`config.mk`:
```
export PLATFORM = ihp-sg13g2
export DESIGN_NAME = fetch_stage_flat
export DESIGN_NICKNAME = d
export VERILOG_FILES = /design/src/rtl/fetch_stage_pkg.sv /design/src/rtl/fetch_stage_if.sv /design/src/rtl/fetch_stage_next_pc.sv /design/src/rtl/fetch_stage.sv /design/src/flat_wrapper.sv
export SDC_FILE = /design/constraint.sdc
export NUM_CORES = 1
export LEC_CHECK = 0
export BUFFER_PORTS_ARGS = -buffer_cell sg13g2_buf_2
export CELL_PAD_IN_SITES_DETAIL_PLACEMENT = 1
export CELL_PAD_IN_SITES_GLOBAL_PLACEMENT = 1
export CORE_MARGIN = 20
export CORE_UTILIZATION = 44
export CTS_BUF_LIST = sg13g2_buf_8
export CTS_CLUSTER_DIAMETER = 150
export DETAILED_ROUTE_END_ITERATION = 16
export PLACE_DENSITY = 0.84
export SKIP_LAST_GASP = 1
export SYNTH_ARGS = -nofsm -noshare
export SYNTH_HDL_FRONTEND = slang
export SYNTH_SLANG_ARGS = --single-unit
```
`constraint.sdc`:
```
create_clock -name clk -period 3.25 [get_ports clk]
set_clock_uncertainty 0.15 [all_clocks]
set_input_delay 0 -clock clk [delete_from_list [all_inputs] [get_ports clk]]
set_output_delay 0 -clock clk [all_outputs]
set_load 0.005 [all_outputs]
```
`src/rtl/fetch_stage_pkg.sv`:
```
// Shared definitions for the instruction-fetch stage: state codes, opcodes,
// fault cause codes and the fetch-address legality check.
package cpu_defs_pkg;

  typedef enum logic [1:0] {
    BOOT  = 2'd0,
    RUN   = 2'd1,
    HALT  = 2'd2,
    FAULT = 2'd3
  } fetch_state_t;

  localparam logic [5:0]  OP_J           = 6'h02;
  localparam logic [5:0]  OP_JAL         = 6'h03;

  localparam logic [1:0]  FAULT_NONE     = 2'b00;
  localparam logic [1:0]  FAULT_MISALIGN = 2'b01;
  localparam logic [1:0]  FAULT_RANGE    = 2'b10;

  localparam logic [31:0] NOP            = 32'h0000_0000;

  // 33-bit address so that a pc+4 carry out of bit 31 lands in the range check
  function automatic logic [1:0] fetch_addr_check(input logic [32:0] addr,
                                                  input logic [32:0] limit);
    if (addr[1:0] != 2'b00) return FAULT_MISALIGN;
    if (addr >= limit)      return FAULT_RANGE;
    return FAULT_NONE;
  endfunction

endpackage

```
`src/rtl/fetch_stage_if.sv`:
```
// Fetch-stage bus: instruction memory port, redirect input and IF/ID handshake.
interface fetch_if;
  logic [31:0] imem_addr;
  logic [31:0] imem_rdata;
  logic        redirect_valid;
  logic [31:0] redirect_target;
  logic        out_valid;
  logic        out_ready;
  logic [31:0] out_instr;
  logic [31:0] out_pc;
  logic [31:0] out_pc_plus4;

  modport master (
    output imem_addr,
    input  imem_rdata,
    input  redirect_valid,
    input  redirect_target,
    output out_valid,
    input  out_ready,
    output out_instr,
    output out_pc,
    output out_pc_plus4
  );

  modport slave (
    input  imem_addr,
    output imem_rdata,
    output redirect_valid,
    output redirect_target,
    input  out_valid,
    output out_ready,
    input  out_instr,
    input  out_pc,
    input  out_pc_plus4
  );
endinterface

```
`src/rtl/fetch_stage_next_pc.sv`:
```
// Next-PC selection with fault classification of the candidate PC.
module fetch_next_pc
  import cpu_defs_pkg::*;
(
  input  logic [31:0] pc,
  input  logic        redirect_valid,
  input  logic [31:0] redirect_target,
  input  logic        load,
  input  logic [32:0] range_limit,
  output logic [31:0] next_pc,
  output logic [1:0]  fault_cause,
  output logic [31:0] fault_addr
);

  logic [32:0] cand;

  always_comb begin
    cand = {1'b0, pc};
    if (redirect_valid)
      cand = {1'b0, redirect_target};
    else if (load)
      cand = {1'b0, pc} + 33'd4;

    fault_cause = FAULT_NONE;
    if (redirect_valid || load)
      fault_cause = fetch_addr_check(cand, range_limit);

    fault_addr = cand[31:0];
    // a faulting candidate never reaches the PC
    next_pc    = (fault_cause == FAULT_NONE) ? cand[31:0] : pc;
  end

endmodule

```
`src/rtl/fetch_stage.sv`:
```
// Instruction-fetch stage: PC owner, IF/ID output register, halt/fault FSM
// and handoff counter.
//
//   state | meaning
//   BOOT  | first cycle after reset, RESET_PC checked
//   RUN   | fetching, one instruction per cycle when downstream is ready
//   HALT  | self-loop j handed off, fetch stopped until reset
//   FAULT | illegal fetch address seen, fetch stopped until reset
module fetch_stage
  import cpu_defs_pkg::*;
#(
  parameter logic [31:0] RESET_PC    = 32'h0000_0000,
  parameter int          IMEM_WORDS  = 256,
  parameter bit          HALT_DETECT = 1'b1
) (
  input  logic        clk,
  input  logic        rst_n,
  fetch_if.master     fif,
  output logic        halted,
  output logic        fault,
  output logic [1:0]  fault_cause,
  output logic [31:0] fault_addr,
  output logic [31:0] fetch_count
);

  localparam logic [1:0]  ST_BOOT     = BOOT;
  localparam logic [1:0]  ST_RUN      = RUN;
  localparam logic [1:0]  ST_HALT     = HALT;
  localparam logic [1:0]  ST_FAULT    = FAULT;

  localparam logic [32:0] RANGE_LIMIT = 33'(IMEM_WORDS) << 2;
  localparam logic [1:0]  BOOT_CAUSE  = fetch_addr_check({1'b0, RESET_PC}, RANGE_LIMIT);

  logic [1:0]  state;
  logic [31:0] pc;
  logic        halt_pend;
  logic        handoff;
  logic        redir;
  logic        load;
  logic        halt_hit;
  logic [31:0] nxt_pc;
  logic [1:0]  nxt_cause;
  logic [31:0] nxt_addr;

  assign fif.imem_addr = pc;
  assign handoff       = fif.out_valid & fif.out_ready;
  assign redir         = (state == ST_RUN) & fif.redirect_valid;
  // once the halt idiom is in the output register nothing further is loaded
  assign load          = (state == ST_RUN) & (~fif.out_valid | fif.out_ready)
                         & ~fif.redirect_valid & ~halt_pend;
  assign halt_hit      = HALT_DETECT
                         && (fif.imem_rdata[31:26] == OP_J)
                         && (fif.imem_rdata[25:0] == pc[27:2]);

  assign halted = (state == ST_HALT);
  assign fault  = (state == ST_FAULT);

  fetch_next_pc u_next_pc (
    .pc              (pc),
    .redirect_valid  (redir),
    .redirect_target (fif.redirect_target),
    .load            (load),
    .range_limit     (RANGE_LIMIT),
    .next_pc         (nxt_pc),
    .fault_cause     (nxt_cause),
    .fault_addr      (nxt_addr)
  );

  always_ff @(posedge clk or negedge rst_n) begin
    if (!rst_n) begin
      state            <= ST_BOOT;
      pc               <= RESET_PC;
      halt_pend        <= 1'b0;
      fif.out_valid    <= 1'b0;
      fif.out_instr    <= NOP;
      fif.out_pc       <= 32'h0;
      fif.out_pc_plus4 <= 32'h0;
      fault_cause      <= FAULT_NONE;
      fault_addr       <= 32'h0;
      fetch_count      <= 32'h0;
    end else begin
      if (handoff)
        fetch_count <= fetch_count + 32'd1;

      case (state)
        ST_BOOT: begin
          if (BOOT_CAUSE != FAULT_NONE) begin
            state       <= ST_FAULT;
            fault_cause <= BOOT_CAUSE;
            fault_addr  <= RESET_PC;
          end else begin
            state <= ST_RUN;
          end
        end
        ST_RUN: begin
          if (nxt_cause != FAULT_NONE) begin
            state         <= ST_FAULT;
            fault_cause   <= nxt_cause;
            fault_addr    <= nxt_addr;
            fif.out_valid <= 1'b0;
            halt_pend     <= 1'b0;
          end else if (redir) begin
            pc            <= nxt_pc;
            fif.out_valid <= 1'b0;
            halt_pend     <= 1'b0;
          end else if (halt_pend) begin
            if (handoff) begin
              state         <= ST_HALT;
              fif.out_valid <= 1'b0;
              halt_pend     <= 1'b0;
            end
          end else if (load) begin
            fif.out_instr    <= fif.imem_rdata;
            fif.out_pc       <= pc;
            fif.out_pc_plus4 <= pc + 32'd4;
            fif.out_valid    <= 1'b1;
            pc               <= nxt_pc;
            halt_pend        <= halt_hit;
          end
        end
        default: ;
      endcase
    end
  end

endmodule

```
`src/flat_wrapper.sv`:
```
// flat-port wrapper written by rule: the top's interface ports become plain ports
module fetch_stage_flat import cpu_defs_pkg::*;
#(
  parameter logic [31:0] RESET_PC    = 32'h0000_0000,
  parameter int          IMEM_WORDS  = 256,
  parameter bit          HALT_DETECT = 1'b1
)
  (clk, rst_n, halted, fault, fault_cause, fault_addr, fetch_count, fif_imem_addr, fif_imem_rdata, fif_redirect_valid, fif_redirect_target, fif_out_valid, fif_out_ready, fif_out_instr, fif_out_pc, fif_out_pc_plus4);
  fetch_if fif_i ();
  input  logic clk;
  input  logic rst_n;
  output logic halted;
  output logic fault;
  output logic [1:0] fault_cause;
  output logic [31:0] fault_addr;
  output logic [31:0] fetch_count;
  output wire logic [$bits(fif_i.imem_addr)-1:0] fif_imem_addr;
  input wire logic [$bits(fif_i.imem_rdata)-1:0] fif_imem_rdata;
  input wire logic [$bits(fif_i.redirect_valid)-1:0] fif_redirect_valid;
  input wire logic [$bits(fif_i.redirect_target)-1:0] fif_redirect_target;
  output wire logic [$bits(fif_i.out_valid)-1:0] fif_out_valid;
  input wire logic [$bits(fif_i.out_ready)-1:0] fif_out_ready;
  output wire logic [$bits(fif_i.out_instr)-1:0] fif_out_instr;
  output wire logic [$bits(fif_i.out_pc)-1:0] fif_out_pc;
  output wire logic [$bits(fif_i.out_pc_plus4)-1:0] fif_out_pc_plus4;
  assign fif_imem_addr = fif_i.imem_addr;
  assign fif_i.imem_rdata = fif_imem_rdata;
  assign fif_i.redirect_valid = fif_redirect_valid;
  assign fif_i.redirect_target = fif_redirect_target;
  assign fif_out_valid = fif_i.out_valid;
  assign fif_i.out_ready = fif_out_ready;
  assign fif_out_instr = fif_i.out_instr;
  assign fif_out_pc = fif_i.out_pc;
  assign fif_out_pc_plus4 = fif_i.out_pc_plus4;
  fetch_stage #(.RESET_PC(RESET_PC), .IMEM_WORDS(IMEM_WORDS), .HALT_DETECT(HALT_DETECT)) u_core (.clk(clk), .rst_n(rst_n), .fif(fif_i), .halted(halted), .fault(fault), .fault_cause(fault_cause), .fault_addr(fault_addr), .fetch_count(fetch_count));
endmodule
```
==> results_dict.tcl, run 1 <==
set metrics [dict create \
    status "finished, violations left" \
    violations "max-fanout violations" \
    internal_power_mw 4.75 \
    r2r_start "u_core.fif.imem_addr[3]" \
    tapCellCount 0 \
    maxCapViolCount 0 \
    arrival_ns 3.01 \
    grt_util_metal3 0.171 \
    fin_crit_ns 2.97 \
    area_growth_pct 27.8 \
    synth_area_leaders "dfrbpq_1, mux2_1, xnor2_1" \
    clk_pin_slew_ns 0.03 \
    ant_nets 0 \
    slew_violations 0 \
    leakagePower_nw 1000 \
    layout.nets 1288 \
    path_max_fanout 8 \
    rsz0062_at_grt "no" \
    drv_fanout 1 \
    synthCells 805 \
    synth_warnings 1 \
    grt_first_pass_wirelength_um 65500 \
    core.rowCount 50 \
    syn_avg_cell_area_um2 20.6 \
    use_metal4 0.00423 \
    grt_antenna_before_repair 0 \
    yosysMostFrequentCell "dfrbpq_1" \
    fin_crit_sh 0.914 \
    worst_pin_slew_ns 0.430 \
    crit_required_ns 3.28 \
    cts_buffer_depth 3 \
    finalSetupTns_ns 0 \
    ys_seq_area_frac 0.578 \
    gp_congestion 0.584 \
    cts_setup_buffers 0 \
    finalSetupViolations 0 \
    ys_ff_latch 196 \
    cts_tree "done" \
    grt_overflow 0 \
    synthDistinctLibCells 31 \
    hold_viol_final 0 \
    drt-initial-drc-count 371 \
    grt_pass1_vias 8180 \
    cts_resized 0 \
    fmax_mhz 336 \
    yosys.area.top_type_share 0.578 \
    firstDrtPassIters 5 \
    reg2reg_slack_ns 0.28 \
    crit_path_end_kind "flip-flop" \
    grt_max_degree 17 \
    clk_latency_ns 0.31 \
    hold_start "fif_imem_rdata[7]" \
    grtUsagemetal2 0.260 \
    portBuffers 264 \
    htreeDepth 5 \
    vias_per_cell 6.15 \
    slew_headroom 0.828 \
    track_usage 0.106 \
    clkPwrFrac 0.316 \
    routedLengthmetal2_um 23400 \
    antennaDiodeCount 0 \
    powerDensity_nw_per_um2 267 \
    p_sw_frac 0.163 \
    chipHeight_um 234 \
    fp.dieW_um 234 \
    hold_depth 3 \
    top_usage_layer "Metal2" \
    wl_metal4_um 1130 \
    root_buffer "buf_8" \
    clock_sinks 196 \
    min_to "u_core.fif.out_instr[7]" \
    synth_area_um2 16600 \
    core_um2 36700 \
    critPathKind "flip-flop to flip-flop" \
    r2r-end "u_core.fif.out_pc[2]" \
    routedWlPerCell_um 36.7 \
    numCtsBuffers 49 \
    fillerInstances 2266 \
    place_area_um2 19000 \
    wirelength_um 44800 \
    regArea_um2 9600 \
    wl_metal3_um 20300 \
    switchingPower_mw 0.922 \
    reg2regPathDepth 12 \
    pin_count 265 \
    start_util 0.454 \
    startpoint_type "flip-flop" \
    multi_input_area_um2 6040 \
    synthTopCellsByCount "dfrbpq_1, mux2_1, nor2b_1" \
    die_area_um2 54900 \
    p_seq_frac 0.612 \
    post-dp-hpwl_um 34500 \
    combPwrFrac 0.072 \
    ys.flop_type "dfrbpq_1" \
    syn-num-nets 873 \
    drc 0 \
    num_vias 7517 \
    total_power_mw 5.67 \
    drive_above_1_share 0.269 \
    vdd_ir_drop_max_uv 4630 \
    fin_area_um2 21200 \
    hp-class "input port to flip-flop" \
    yosysTopAreaCell "dfrbpq_1" \
]
==> kinds of logic after synthesis <==
| logic type | after synthesis | share of synthesized area |
|---|---|---|
| AO/OA/AOI/OAI | 69 | 0.0444 |
| XOR/XNOR | 78 | 0.0681 |
| buffers and inverters | 98 | 0.0589 |
| flip-flops | 196 | 0.578 |
| multiplexers | 78 | 0.0851 |
| AND/OR/NAND/NOR | 286 | 0.166 |
==> worst max-delay path by stage <==
stage,startpoint,endpoint,cells after the start
floorplan,u_core.fif.imem_addr[9],u_core.fif.out_instr[19],15
global placement,u_core.fif.imem_addr[8],u_core.fif.out_pc[3],12
detailed placement,u_core.fif.imem_addr[8],u_core.fif.out_pc[2],12
CTS,u_core.fif.imem_addr[8],u_core.fif.out_pc[2],12
global route,u_core.fif.imem_addr[8],u_core.fif.out_pc[2],12
finish,u_core.fif.imem_addr[3],u_core.fif.out_pc[2],12
==> flip-flops by register name, summed over array words and instances (netlist names) <==
register	flops
u_core.fif.out_pc	30
u_core.fif.out_valid	1
u_core.fif.out_instr	32
u_core.fetch_count	32
u_core.halt_pend	1
u_core.state	2
u_core.fault_cause	2
u_core.fault_addr	32
u_core.fif.imem_addr	32
u_core.fif.out_pc_plus4	32
==> worst max-delay path, cell delays in order (launching register included) <==
cell and delay [ns]:
dfrbpq_1 0.27, nand3_1 0.26, or4_1 0.34, nor4_2 0.26, nand3b_1 0.13, nand3_1 0.12
nor4_2 0.22, nand4_1 0.25, nor2_2 0.15, buf_8 0.12, buf_1 0.16, buf_1 0.21
mux2_1 0.20
==> final cells by class <==
class                   instances  share of cell area
multi-input cells             511               0.284
clock buffers                  49              0.0544
repair buffers                429               0.200
inverters                      33             0.00846
flip-flops and latches        196               0.452
clock inverters                 4             0.00103
==> per-layer routing <==
metal / part of all wire / vias to the layer above
Metal1: - / 3752
Metal2: 0.52 / 3616
Metal3: 0.45 / 146
Metal4: 0.025 / 3
Metal5: 0.00020 / -
==> power by group through the flow <==
stage	registers, mW	logic [mW]	clock network (mW)
after detailed placement	3.50	0.356	0
after CTS	3.47	0.408	1.80
after global placement	3.50	0.349	0
after global routing	3.48	0.444	1.91
after floorplan	3.49	0.132	0
final	3.47	0.409	1.79
==> cell usage in the layout, fill, tap and decap left out, types with 25 or more instances in the layout <==
cell type	netlist	final
nand3_1	26	26
nand2_1	40	40
dfrbpq_1	196	196
xor2_1	25	25
xnor2_1	53	53
dlygate4sd3_1	0	67
nand4_1	33	33
mux2_1	78	78
inv_1	33	37
nor2b_1	69	69
buf_8	10	51
nor2_1	33	33
o21ai_1	25	25
buf_1	28	93
buf_2	17	267
==> metrics by stage <==
stage | util | cells | hold slack, ns | setup slack [ns]
after global placement | 0.517 | 1102 | 0.0476 | 0.381
final | 0.579 | 1222 | 0.109 | 0.278
after global routing | 0.579 | 1222 | 0.0778 | 0.0331
after detailed placement | 0.517 | 1102 | 0.0514 | 0.280
after CTS | 0.579 | 1222 | 0.0771 | 0.267
after floorplan | - | 805 | -0.0530 | 0.930
==> what timing repair did <==
| item | 4_1_cts | 5_1_grt |
|---|---|---|
| hold endpoints to repair | 103 | 0 |
| setup endpoints to repair | 0 | 0 |
| hold buffers | 67 | 0 |
(Power assumes the default switching activity.)
==> inputs of run 2 (changes only) <==
ABC_CLOCK_PERIOD_IN_PS = 2900   (was not set)
clock period = 2.9 ns   (was 3.25 ns; I/O delays follow)
==> results_dict.tcl, run 2 (synthesis results as in run 1) <==
set metrics [dict create \
    status "finished, violations left" \
    violations "max-fanout violations" \
    startpoint_type "flip-flop" \
    cts_tree "done" \
    maxCapViolCount 0 \
    drv_fanout 1 \
    leakagePower_nw 995 \
    finalSetupTns_ns 0 \
    track_usage 0.109 \
    numCtsBuffers 49 \
    ant_nets 0 \
    total_power_mw 6.37 \
    final_cell_mix "buf_2, dfrbpq_1, buf_1, mux2_1, nor2b_1" \
    htreeDepth 5 \
    fin_crit_sh 0.973 \
    crit_required_ns 2.94 \
    clock_sinks 196 \
    chipHeight_um 234 \
    critPathKind "flip-flop to flip-flop" \
    slew_headroom 0.860 \
    grt_max_degree 17 \
    fin_util 0.585 \
    crit_path_end_kind "flip-flop" \
    grt_overflow 0 \
    arrival_ns 2.86 \
    drc 0 \
    fillerInstances 2236 \
    grt_antenna_before_repair 0 \
    final_common_cell "buf_2" \
    gp_congestion 0.581 \
    path_max_fanout 8 \
    firstDrtPassIters 4 \
    grt_first_pass_wirelength_um 67200 \
    fin_crit_ns 2.82 \
    vias_per_cell 6.08 \
    start_util 0.454 \
    tapCellCount 0 \
    num_vias 7560 \
    vdd_ir_drop_max_uv 7520 \
    worst_pin_slew_ns 0.351 \
    core.rowCount 50 \
    routedWlPerCell_um 37.0 \
    dp_cells 1116 \
    root_buffer "buf_8" \
    hold_viol_final 0 \
    clk_pin_slew_ns 0.03 \
    powerDensity_nw_per_um2 297 \
    hp-class "input port to flip-flop" \
    post-dp-hpwl_um 34400 \
    drt-initial-drc-count 455 \
    layout.nets 1309 \
    wirelength_um 46000 \
    die_area_um2 54900 \
    grt_pass1_vias 8380 \
    cts_buffer_depth 3 \
    area_growth_pct 29.0 \
    antennaDiodeCount 0 \
    portBuffers 264 \
    pin_count 265 \
    fp.dieW_um 234 \
    drive_above_1_share 0.281 \
    clk_latency_ns 0.31 \
    fmax_mhz 354 \
    core_um2 36700 \
    layoutNonFillerInstCount 1243 \
    finalSetupViolations 0 \
    slew_violations 0 \
]
-- run 2: final timing paths --
path                                         startpoint                  endpoint  slack, ns  depth (start not counted)
worst min register to register    u_core.fif.out_pc[21]     u_core.fif.out_pc[21]       0.12                          1
worst max-delay path            u_core.fif.imem_addr[6]     u_core.fault_addr[30]       0.08                         14
min in group asynchronous                         rst_n  u_core.fif.out_instr[27]       0.15                          2
worst min-delay path                 fif_imem_rdata[27]  u_core.fif.out_instr[27]       0.12                          3
worst max register to register  u_core.fif.imem_addr[6]     u_core.fault_addr[30]       0.08                         14
max in group asynchronous                         rst_n     u_core.fault_addr[24]       1.53                          6
-- run 2: per-layer routing --
metal	up-vias	track usage	wire (µm)
Metal5	-	0	57
Metal4	6	0.00224	1260
Metal1	3782	-	-
Metal3	152	0.173	20500
Metal2	3620	0.273	24200
-- run 2: cell type report --
type,count,area [µm²],area share
flip-flops and latches,196,9600,0.448
clock buffers,49,1160,0.0539
repair buffers,450,4430,0.207
inverters,33,180,0.00838
clock inverters,4,21.8,0.00102
multi-input cells,511,6050,0.282
-- run 2: timing repair --
item                                   CTS  global route
setup buffers                            0             7
endpoints found under the hold margin   90             0
hold buffers                            67             0
gates resized for setup                  0             5
setup endpoints to repair                0           138
-- run 2: where the power goes --
group	switching [mW]	total, mW	internal (mW)
registers	0.0568	3.89	3.83
logic	0.213	0.459	0.246
clock network	0.775	2.02	1.24
-- run 2: stage by stage --
stage                     hold WS [ns]  setup slack [ns]  area (µm²)
after floorplan                -0.0530             0.580       16600
after global placement          0.0475             0.127       19100
after detailed placement        0.0494            0.0366       19100
after CTS                       0.0777            0.0286       21400
after global routing            0.0875           -0.0617       21400
final                            0.116            0.0771       21400
-- run 2: worst max-delay path, stage by stage (launching register included) --
cell and delay, ns:
dfrbpq_1 0.25, nand4_1 0.18, buf_1 0.12, nor4_2 0.31
nand4_1 0.20, xor2_1 0.15, o21ai_1 0.13, nor4_2 0.20
nand4_1 0.17, buf_2 0.12, buf_1 0.08, buf_1 0.11
and2_1 0.18, buf_1 0.18, mux2_1 0.17
